$ cat config.mk
export PLATFORM = asap7
export DESIGN_NAME = cruise_ctrl_param
export DESIGN_NICKNAME = d
export VERILOG_FILES = /design/src/rtl/cruise_ctrl_param.sv
export SDC_FILE = /design/constraint.sdc
export NUM_CORES = 1
export LEC_CHECK = 0
export BUFFER_PORTS_ARGS = -buffer_cell BUFx2_ASAP7_75t_R
export CORE_MARGIN = 1
export CORE_UTILIZATION = 50
export CORNER = BC
export CTS_BUF_LIST = BUFx4_ASAP7_75t_R BUFx8_ASAP7_75t_R BUFx16f_ASAP7_75t_R
export CTS_CLUSTER_SIZE = 14
export DETAILED_ROUTE_END_ITERATION = 12
export PLACE_DENSITY = 0.76
export REMOVE_ABC_BUFFERS = 1
export SLEW_MARGIN = 20
export SYNTH_ARGS = -nofsm -noshare
export SYNTH_HDL_FRONTEND = slang
export SYNTH_SLANG_ARGS = --single-unit
$ cat constraint.sdc
# times in ps, capacitances in fF
create_clock -name clk_i -period 930 [get_ports clk_i]
set_input_delay 139.5 -clock clk_i [delete_from_list [all_inputs] [get_ports clk_i]]
set_output_delay 139.5 -clock clk_i [all_outputs]
set_load 0.5 [all_outputs]
$ cat src/rtl/cruise_ctrl_param.sv
// Parametrised cruise-control controller: manual / cruise / brake states,
// saturating speed model, clamped setpoint and a resume memory with valid flag.
module cruise_ctrl_param #(
    parameter int unsigned SPEED_W    = 8,
    parameter int unsigned SPEED_MAX  = 200,
    parameter int unsigned MIN_SET    = 46,
    parameter int unsigned ACCEL_STEP = 1,
    parameter int unsigned DECAY_STEP = 1,
    parameter int unsigned BRAKE_STEP = 2,
    parameter int unsigned TRACK_STEP = 1,
    parameter int unsigned SET_STEP   = 1
) (
    input  logic               clk_i,
    input  logic               rst_ni,
    input  logic               throttle_i,
    input  logic               set_i,
    input  logic               accel_i,
    input  logic               coast_i,
    input  logic               cancel_i,
    input  logic               resume_i,
    input  logic               brake_i,
    output logic [SPEED_W-1:0] speed_o,
    output logic [SPEED_W-1:0] speedset_o,
    output logic               cruisecontrol_o,
    output logic [1:0]         state_o,
    output logic               mem_valid_o
);

    localparam logic [SPEED_W-1:0] SpeedMax  = SPEED_W'(SPEED_MAX);
    localparam logic [SPEED_W-1:0] MinSet    = SPEED_W'(MIN_SET);
    localparam logic [SPEED_W-1:0] AccelStep = SPEED_W'(ACCEL_STEP);
    localparam logic [SPEED_W-1:0] DecayStep = SPEED_W'(DECAY_STEP);
    localparam logic [SPEED_W-1:0] BrakeStep = SPEED_W'(BRAKE_STEP);
    localparam logic [SPEED_W-1:0] TrackStep = SPEED_W'(TRACK_STEP);
    localparam logic [SPEED_W-1:0] SetStep   = SPEED_W'(SET_STEP);

    typedef enum logic [1:0] {
        StManu  = 2'd0,
        StAuto  = 2'd1,
        StBrake = 2'd2
    } state_e;

    state_e             state_q;
    logic [SPEED_W-1:0] speed_q;
    logic [SPEED_W-1:0] speedset_q;
    logic [SPEED_W-1:0] cruisespeed_q;
    logic               mem_valid_q;

    // min(x + k, SpeedMax), summed with a guard bit so it never wraps
    function automatic logic [SPEED_W-1:0] sat_add(input logic [SPEED_W-1:0] x,
                                                   input logic [SPEED_W-1:0] k);
        logic [SPEED_W:0] sum;
        sum = {1'b0, x} + {1'b0, k};
        return (sum > {1'b0, SpeedMax}) ? SpeedMax : sum[SPEED_W-1:0];
    endfunction

    // max(x - k, 0)
    function automatic logic [SPEED_W-1:0] sat_sub(input logic [SPEED_W-1:0] x,
                                                   input logic [SPEED_W-1:0] k);
        return (x < k) ? '0 : x - k;
    endfunction

    // Step toward the target by at most TrackStep without overshooting it
    function automatic logic [SPEED_W-1:0] track(input logic [SPEED_W-1:0] x,
                                                 input logic [SPEED_W-1:0] tgt);
        logic [SPEED_W-1:0] diff;
        if (x > tgt) begin
            diff = x - tgt;
            return x - ((diff < TrackStep) ? diff : TrackStep);
        end else if (x < tgt) begin
            diff = tgt - x;
            return x + ((diff < TrackStep) ? diff : TrackStep);
        end
        return x;
    endfunction

    // max(x - SetStep, MinSet), compared with a guard bit
    function automatic logic [SPEED_W-1:0] coast_set(input logic [SPEED_W-1:0] x);
        logic [SPEED_W:0] floor_sum;
        floor_sum = {1'b0, MinSet} + {1'b0, SetStep};
        return ({1'b0, x} < floor_sum) ? MinSet : x - SetStep;
    endfunction

    // Whole controller: state, speed model, setpoint and resume memory in one register stage
    always_ff @(posedge clk_i or negedge rst_ni) begin
        if (!rst_ni) begin
            state_q       <= StManu;
            speed_q       <= '0;
            speedset_q    <= '0;
            cruisespeed_q <= '0;
            mem_valid_q   <= 1'b0;
        end else begin
            case (state_q)
                StManu: begin
                    if (brake_i) begin
                        state_q <= StBrake;
                        speed_q <= sat_sub(speed_q, BrakeStep);
                    end else begin
                        speed_q <= throttle_i ? sat_add(speed_q, AccelStep)
                                              : sat_sub(speed_q, DecayStep);
                        if (set_i && (speed_q >= MinSet)) begin
                            state_q    <= StAuto;
                            speedset_q <= speed_q;
                        end else if (resume_i && mem_valid_q && (speed_q != '0)) begin
                            state_q    <= StAuto;
                            speedset_q <= cruisespeed_q;
                        end
                    end
                end
                StAuto: begin
                    if (brake_i) begin
                        state_q       <= StBrake;
                        cruisespeed_q <= speedset_q;
                        mem_valid_q   <= 1'b1;
                        speed_q       <= sat_sub(speed_q, BrakeStep);
                    end else if (cancel_i) begin
                        state_q       <= StManu;
                        cruisespeed_q <= speedset_q;
                        mem_valid_q   <= 1'b1;
                        speed_q       <= sat_sub(speed_q, DecayStep);
                    end else begin
                        // Tracking uses the setpoint from before this cycle's accel/coast
                        speed_q <= throttle_i ? sat_add(speed_q, AccelStep)
                                              : track(speed_q, speedset_q);
                        if (accel_i && !coast_i) begin
                            speedset_q <= sat_add(speedset_q, SetStep);
                        end else if (coast_i && !accel_i) begin
                            speedset_q <= coast_set(speedset_q);
                        end
                    end
                end
                StBrake: begin
                    if (throttle_i) begin
                        state_q <= StManu;
                        speed_q <= sat_add(speed_q, AccelStep);
                    end else begin
                        speed_q <= sat_sub(speed_q, BrakeStep);
                        if (brake_i) begin
                            state_q <= StBrake;
                        end else if (set_i && (speed_q >= MinSet)) begin
                            state_q    <= StAuto;
                            speedset_q <= speed_q;
                        end else if (resume_i && mem_valid_q && (speed_q != '0)) begin
                            state_q    <= StAuto;
                            speedset_q <= cruisespeed_q;
                        end
                    end
                end
                default: begin
                    // Illegal encoding: recover to manual with speed frozen
                    state_q <= StManu;
                end
            endcase
        end
    end

    // Outputs are straight views of the registers
    always_comb begin
        speed_o         = speed_q;
        speedset_o      = speedset_q;
        state_o         = state_q;
        cruisecontrol_o = (state_q == StAuto);
        mem_valid_o     = mem_valid_q;
    end

endmodule

Word-level counts from Yosys, hierarchy flattened
Index checks and enable logic that the tools add are counted. Widths: inputs -> output; s select.

Word-level logic and storage cells: 88. Register bits: 27. Output and inout port bits: 20.

Add/sub/neg operators: 9. $lt $le $gt $ge: 10. Equality and inequality tests: 8. Multiplexer cells: 42. Reductions and logical operators: 14.

Operator list (number): $mux 8 (26); $pmux 8 s3 (2); $lt 8x1->1 const B (3); $sub 8x8->8 (3); $add 8x1->9 const B (2); $gt 9x8->1 const B (2); $sub 8x1->8 const B (2); $mux 2 (6); $add 8x8->8 (1); $ge 8x6->1 const B (1); $gt 8x8->1 (1); $lt 8x2->1 const B (1); $lt 8x6->1 const B (1); $lt 8x8->1 (1); $reduce_bool 8->1 (1); $sub 8x2->8 const B (1); $mux 1 (7); $ne 2x2->1 const B (3); $pmux 2 s3 (1); $logic_and 1x1->1 (5); $ne 5x4->1 const B (1); $reduce_and 5->1 (1); $reduce_and 2->1 (2); $ne 3x1->1 const B (1); 7 further kinds (8).

Depth between registers and ports, before layout
Gate-level depths: netlist (run 1).

Word-level depth: 11. Depth in mapped cells: 15. Gate-level depth less buffers: 14.

Worst setup path after synthesis (run 1)
No wires, ideal clock.

Path kind: register to register. Start: register speed_q[1], in the netlist speed_o[1]. End: register speed_q[6], in the netlist speed_o[6]. Setup slack: 593.7 ps. Data required time: 924.7 ps. Arrival: 330.9 ps. Cell stages (with the launch flop): 15. Clock period less this slack: 336.3 ps. Setup time: 5.3 ps. Path through: DFFASRHQNx1 -> BUFx2 -> AO21x1 -> AO221x1 -> AO221x1 -> AOI21x1 -> INVx2 -> FAx1 -> AND3x1 -> NAND2x1 -> OA22x2 -> AND3x1 -> OR3x1 -> OA31x2 -> AO21x1.

Word-level cells in the longest chain between the ends: 11.

Ends and longest elaborated chain: start: declaration (line 44) `logic [SPEED_W-1:0] speed_q;`; start signal: assignment (line 97) `speed_q <= sat_sub(speed_q, BrakeStep);`; start signal: assignment (line 99) `speed_q <= throttle_i ? sat_add(speed_q, AccelStep)`; start signal: assignment (line 115) `speed_q <= sat_sub(speed_q, BrakeStep);`; $sub 8x8->8 (line 71) `diff = tgt - x;`; $lt 8x1->1 (line 72) `return x + ((diff < TrackStep) ? diff : TrackStep);`; $mux 8 (line 72); $add 8x8->8 (line 72); $mux 8 (line 70) `end else if (x < tgt) begin`; $mux 8 (line 67) `if (x > tgt) begin`; $mux 8 (line 74) `return x;`; $mux 8 (line 123) `speed_q <= throttle_i ? sat_add(speed_q, AccelStep)`; $mux 8 (line 116) `end else if (cancel_i) begin`; $mux 8 (line 111) `if (brake_i) begin`; $pmux 8 s3 (line 93) `case (state_q)`.

Several ways; a longest one is shown, not always the timed one. The select of a mux whose other input is x is not followed. A chain may end at the register's enable or synchronous reset.

Worst setup path in the final report (run 1)
Start: register state_q[0], in the netlist state_o[0]. End: output cruisecontrol_o.

Word-level cells in the longest chain between the ends: 1.

Ends and longest elaborated chain: start: declaration (line 43) `state_e state_q;`; start signal: assignment (line 87) `state_q <= StManu;`; start signal: assignment (line 96) `state_q <= StBrake;`; start signal: assignment (line 102) `state_q <= StAuto;`; $eq 2x1->1 (line 162) `cruisecontrol_o = (state_q == StAuto);`; end: declaration (line 24) `output logic cruisecontrol_o,`.

Every way passes these cells.

==> impl_results.md, run 1 <==
* Number of I/O pins at 29
* Pre-CTS setup slack at 538 ps
* Worst path required time at 791 ps
* DP Area at 52.3 µm²
* Int Power at 0.306 mW
* CTS sink cnt at 27
* # fillers at 561
* First-pass GRT wire length at 1.90 mm
* Crit path max-delay cell type: DFFASRHQNx1
* RSZ-0062 raised after global routing: false
* Sw Ratio at 45.3%
* Core Util, Final at 54.5%
* Sw power at 0.253 mW
* Hold buffer count at CTS at 0
* Clock power share at 4.4%
* Max Freq at 2360 MHz
* CP Launch Type: flop
* RD Place Congestion at 0.597
* DRT antenna net count at 0
* Slew headroom at 54.0%
* Iteration count of the initial detailed-routing pass at 4
* CP Max Fanout at 17
* Diode count at 0
* Clock Tree Buf Depth at 2
* Share of cells above drive strength 1 at 35.3%
* Number of setup buffers added after CTS at 0
* Leakage at 30.9 nW
* Non-Filler Instances at 523
* Flop and latch count out of synthesis at 27
* Final #Nets at 462
* Period minus WS final at 424 ps
* Reg2reg start: speed_o[0]
* WL final at 1.19 mm
* Vias per cell at 8.02
* Yosys cell types at 43
* Pwr Density at 10600 nW/µm²
* GR Util All Layers at 9.88%
* Largest net degree at the start of global routing at 28
* Critical Path AT at 284 ps
* Clock slew at reported path FFs at 25 ps
* Die width at 12.0 µm
* Row count at 36
* H-tree levels at 1
* Reg2Reg Setup Slack at 528 ps
* Die Ht at 12.0 µm
* Cell Chain, Critical Path: INVx2 > NAND2x1 > INVx1 > BUFx2
* CTS tree: built
* Most common cell after layout, fill and taps aside: AO21x1
* Die ar. at 144 µm²
* Period utilization at 45.6%
* TNS Setup at 0 ps
* DR DRC count at 0
* Post-CTS resize count at 0
* Average footprint of a synthesized cell at 0.116 µm²
* Total power at 0.559 mW
* Logic pwr share at 71.0%
* Global route overflow at 0
* VDD IR-drop max at 2.82 mV
* Reg power frac at 24.6%
* Starting Density at 51.6%
* Drt wl/cell at 2.27 µm
* Design area at 52.7 µm²
* Clock latency at the later pin of the worst-skew pair at 44 ps
* Vias in the first global route at 3715
* CTS root buffer: BUFx4
* R2R depth at 13
* Via count at 4192
* Crit path to: cruisecontrol_o
* Worst hold slack at 49.6 ps
* Post-Place Cells at 519
* Final Hold Viols at 0
* Worst min path class: reg2reg
* Reg-to-Reg End: speed_o[6]
* Mapped Area at 49.8 µm²
* Port Buffer Count at 28
* Worst Tran Pin Value at 147 ps
* Post-synthesis sequential area ratio at 20.5%
* Final WS setup at 506 ps
* Number of max-slew violations in the final report at 0
* Core area at 96.6 µm²
* TritonCTS buffer count at 3
* Most frequent cells in the layout: AO21x1, OA21x2, AND3x1
* Detailed-placement wirelength estimate at 858 µm
* Cells after Synth at 428
* Max incr delay on CP at 70 ps
* Finish-stage setup viols at 0
* Run status: completed
* P&R area growth vs syn at 5.65%
* Max-cap viol count at 0
* CP Capture Type: primary output
* Worst clock skew at 3.81 ps
* Syn. warnings at 1
* Setup crit start: state_o[0]
* Initial DRC count at 111
* Setup CP Type: reg2out
==> worst max-delay path: cells and delay by family, from the launching register on <==
| kind | cells | cell delay, ps |
|---|---|---|
| buffers and inverters | 3 | 112 |
| flip-flops | 1 | 70 |
| AND/OR/NAND/NOR | 1 | 56 |
==> cell families (layout without fill, tap and decap cells) <==
family / Yosys count / in the layout / share of synthesized area [%]
other cells: 1 / 27 / 0.0877
xor+xnor: 25 / 25 / 8.07
flops: 27 / 27 / 20.5
buf+inv: 70 / 67 / 9.01
compound gates: 149 / 149 / 33.0
simple gates: 155 / 155 / 28.9
fa+ha+maj: 1 / 1 / 0.409
==> layout make-up <==
type	count	area, µm²	share of cell area, %
tap	72	2.10	3.99
timing repair buffer	28	2.04	3.88
clock inverter	1	0.0875	0.166
sequential	27	10.2	19.4
tie	27	1.18	2.24
multi-input combinational	330	35.1	66.6
clock buffer	3	0.306	0.581
inverter	35	1.63	3.10
==> synthesized netlist by cell type <==
cell type    instances  share of area [%]
AOI21x1             12                2.8
OR2x2               15                2.6
NOR2x1               8                1.4
AO32x1               8                1.9
NAND3x1              1               0.32
OA211x2             16                3.7
AND2x2              19                3.3
AND4x1               5                1.0
TIEHIx1              1              0.088
OR4x1                9                1.8
AND5x1               1               0.23
AND2x4               1               0.29
OAI22x1              2               0.58
AO21x1              43                7.5
OA21x2              36                7.4
OA22x2               6                1.8
BUFx3                3               0.53
NOR3x1               2               0.64
AO211x2              1               0.47
BUFx2               28                4.1
BUFx4f               1               0.23
DFFASRHQNx1         27                 21
INVx3                1               0.15
AOI221x1             1               0.41
AND3x1              33                5.8
OA31x2               1               0.44
AO22x1               4                1.1
OAI21x1             11                2.6
OR5x1                2               0.47
BUFx6f               3               0.88
FAx1                 1               0.41
XNOR2x2             13                4.2
AOI211x1             1               0.35
XOR2x2              11                3.5
AOI22x1              1               0.29
INVx2                5               0.58
AND5x2               1               0.58
OR3x1               26                4.6
NAND2x2              1               0.29
NAND2x1             31                5.4
INVx1               29                2.5
XNOR2x1              1               0.35
AO221x1              6                1.8
==> sequential cells by signal, indices dropped and copies added, names as in the netlist <==
| register | flops |
|---|---|
| cruisespeed_q | 8 |
| speed_o | 8 |
| speedset_o | 8 |
| state_o | 2 |
| mem_valid_o | 1 |
==> power by group through the flow <==
stage | sequential (mW) | combinational (mW) | clock, mW
4_1_cts | 0.137 | 0.394 | 0.0246
3_3_place_gp | 0.137 | 0.390 | 0
3_5_place_dp | 0.138 | 0.393 | 0
2_1_floorplan | 0.128 | 0.346 | 0
6_report | 0.138 | 0.397 | 0.0244
5_1_grt | 0.140 | 0.412 | 0.0255
==> per-layer routing <==
layer | vias to the layer above | global-route usage (%) | routed length [µm]
M7 | - | 0 | 0
M6 | 0 | 0 | 0
M5 | 0 | 1.91 | 33
M4 | 35 | 2.09 | 138
M3 | 327 | 21.0 | 605
M2 | 2290 | 22.7 | 409
M1 | 1540 | - | -
==> worst min-delay path by stage <==
| stage | cells after the start | from | to |
|---|---|---|---|
| global route | 2 | cruisespeed_q[1] | cruisespeed_q[1] |
| CTS | 2 | cruisespeed_q[1] | cruisespeed_q[1] |
| finish | 2 | cruisespeed_q[1] | cruisespeed_q[1] |
| detailed placement | 2 | cruisespeed_q[1] | cruisespeed_q[1] |
| global placement | 2 | cruisespeed_q[0] | cruisespeed_q[0] |
| floorplan | 2 | cruisespeed_q[0] | cruisespeed_q[0] |
No activity file was read; power rests on OpenSTA's default activity.
==> inputs of run 2 (changes only) <==
--- a/config.mk
+++ b/config.mk
@@ -12,7 +12,7 @@
 export CTS_BUF_LIST = BUFx4_ASAP7_75t_R BUFx8_ASAP7_75t_R BUFx16f_ASAP7_75t_R
 export CTS_CLUSTER_SIZE = 14
 export DETAILED_ROUTE_END_ITERATION = 12
-export PLACE_DENSITY = 0.76
+export PLACE_DENSITY = 0.79
 export REMOVE_ABC_BUFFERS = 1
 export SLEW_MARGIN = 20
 export SYNTH_ARGS = -nofsm -noshare
==> constraint.sdc (replaced) <==
# times in ps, capacitances in fF
create_clock -name clk_i -period 360 [get_ports clk_i]
set_input_delay 54 -clock clk_i [delete_from_list [all_inputs] [get_ports clk_i]]
set_output_delay 54 -clock clk_i [all_outputs]
set_load 0.5 [all_outputs]
==> impl_results.md, run 2 (synthesis results as in run 1) <==
* Core Util, Final at 56.4% (+1.8 points)
* Final Hold Viols at 0 (unchanged)
* Number of max-slew violations in the final report at 0 (unchanged)
* Cell Chain, Critical Path: BUFx3 > XOR2x2 > OR4x1 > NOR2x1 > AOI21x1 > INVx2 > FAx1 > AND3x1 > NAND2x1 > OA22x2 > AND3x1 > OR3x1 > OA31x2 > AO21x1
* Starting Density at 51.6% (unchanged)
* Via count at 4343 (+3.6%)
* VDD IR-drop max at 6.46 mV (+130%)
* Number of setup buffers added after CTS at 0 (unchanged)
* H-tree levels at 1 (unchanged)
* Period minus WS final at 344 ps
* CP Max Fanout at 7 (-10)
* Clock latency at the later pin of the worst-skew pair at 44 ps (about the same)
* Pre-CTS setup slack at 23.2 ps (-515 ps)
* WL M4 at 148 µm (+7.2%)
* Clock Tree Buf Depth at 2 (unchanged)
* Worst path required time at 392 ps (-399 ps)
* Slew headroom at 69.0% (+15 points)
* Detailed-placement wirelength estimate at 935 µm (+8.9%)
* Worst Tran Pin Value at 99.1 ps (-48.2 ps)
* Port Buffer Count at 28 (unchanged)
* CP Launch Type: flop
* Max-cap viol count at 0 (unchanged)
* Int Power at 0.825 mW (+170%)
* Sw Ratio at 45.3% (about the same)
* Clock slew at reported path FFs at 25 ps (about the same)
* M2 wire length at 404 µm (-1.2%)
* Largest net degree at the start of global routing at 28 (unchanged)
* Post-CTS resize count at 0 (unchanged)
* Logic pwr share at 79.4% (+8.4 points)
* Period utilization at 95.4%
* Initial DRC count at 149 (+34%)
* Hold buffer count at CTS at 0 (unchanged)
* Global route overflow at 0 (unchanged)
* GR Util All Layers at 10.3% (+0.41 points)
* Core area at 96.6 µm² (unchanged)
* CP Capture Type: flop
* Sw power at 0.683 mW (+170%)
* Drt wl/cell at 2.29 µm (+0.78%)
* Iteration count of the initial detailed-routing pass at 4 (unchanged)
* Row count at 36 (unchanged)
* Setup CP Type: reg2reg
* WL final at 1.24 mm (+4.6%)
* Final #Nets at 482 (+4.3%)
* CP most frequent cell: AND3x1
* Crit path max-delay cell type: DFFASRHQNx1
* RD Place Congestion at 0.617 (+3.4%)
* Die Ht at 12.0 µm (unchanged)
* Share of cells above drive strength 1 at 38.0% (+2.7 points)
* Worst clock skew at 2.83 ps (-0.978 ps)
* Reg power frac at 16.3% (-8.3 points)
* Most common cell after layout, fill and taps aside: AO21x1
* First-pass GRT wire length at 1.96 mm (+3.6%)
* # fillers at 513 (-8.6%)
* P&R area growth vs syn at 9.18%
* CTS root buffer: BUFx4
* Die width at 12.0 µm (unchanged)
* Number of I/O pins at 29 (unchanged)
* Critical Path AT at 375 ps (+91 ps)
* Most frequent cells in the layout: AO21x1, OA21x2, AND3x1
* Clock power share at 4.3% (about the same)
* Diode count at 0 (unchanged)
* WL M3 at 669 µm (+11%)
* CTS tree: built
* DR DRC count at 0 (unchanged)
* Total power at 1.51 mW (+170%)
* Final WS setup at 16.4 ps (-490 ps)
* Finish-stage setup viols at 0 (unchanged)
* Run status: completed
* Leakage at 32.5 nW (+5.0%)
* Worst min path class: in2async
* Max incr delay on CP at 52 ps (-18 ps)
* Die ar. at 144 µm² (unchanged)
* Vias per cell at 8.00 (-0.21%)
* Max Freq at 2910 MHz
* DRT antenna net count at 0 (unchanged)
* RSZ-0062 raised after global routing: false
* TritonCTS buffer count at 3 (unchanged)
* Pwr Density at 27700 nW/µm² (+160%)
* Vias in the first global route at 3927 (+5.7%)
* CTS sink cnt at 27 (unchanged)
-- run 2: cell types whose count changed in the layout (fill, tap and decap cells not counted) --
cell,previous run,this run
INVx4,1,0
INVx5,0,1
BUFx3,0,20
-- run 2: area by class of cell --
type	instances	area (µm²)	area share, %
multi-input combinational	330	35.1	64.5
sequential	27	10.2	18.8
timing repair buffer	48	3.79	6.96
clock inverter	1	0.102	0.188
tap	72	2.10	3.86
clock buffer	3	0.306	0.563
inverter	35	1.63	3.00
tie	27	1.18	2.17
-- run 2: per-stage QoR --
step	setup TNS (ps)	hold slack, ps	instance area [µm²]	cells
final	0	17.3	54.4	543
after global routing	0	18.3	54.4	543
after CTS	0	20.5	54.4	543
after detailed placement	0	48.5	54.0	539
after global placement	0	48.1	54.0	539
after floorplan	-2.24	37.1	48.1	419
-- run 2: power groups by stage --
stage	registers [mW]	clock network [mW]	logic [mW]
after floorplan	0.331	0	0.893
final	0.246	0.0648	1.20
after global routing	0.249	0.0670	1.24
after CTS	0.245	0.0649	1.19
after detailed placement	0.249	0	1.18
after global placement	0.247	0	1.17
-- run 2: critical path, delay by kind of cell (launching register included) --
kind	cells	cell delay, ps
adder cells (fa/ha/maj)	1	25
XOR/XNOR	1	20
AO/OA/AOI/OAI	4	76
buffers and inverters	2	40
AND/OR/NAND/NOR	6	117
flip-flops	1	52
-- run 2: worst paths after layout --
path | from | endpoint | slack, ps | cells after the start
setup / recovery | speedset_o[0] | speed_o[6] | 16 | 14
hold / removal | rst_ni | state_o[1] | 17 | 1
setup reg to reg | speedset_o[0] | speed_o[6] | 16 | 14
hold reg to reg | cruisespeed_q[0] | cruisespeed_q[0] | 50 | 2
max in group asynchronous | rst_ni | speed_o[3] | 317 | 1
min in group clk_i | brake_i | state_o[1] | 42 | 2
-- run 2: routing by layer --
metal	GRT usage (%)	up-vias	part of all wire [%]
M5	1.68	0	1.5
M7	0	-	0
M6	0	0	0
M3	22.8	350	54
M1	-	1580	-
M4	2.12	24	12
M2	22.8	2389	33
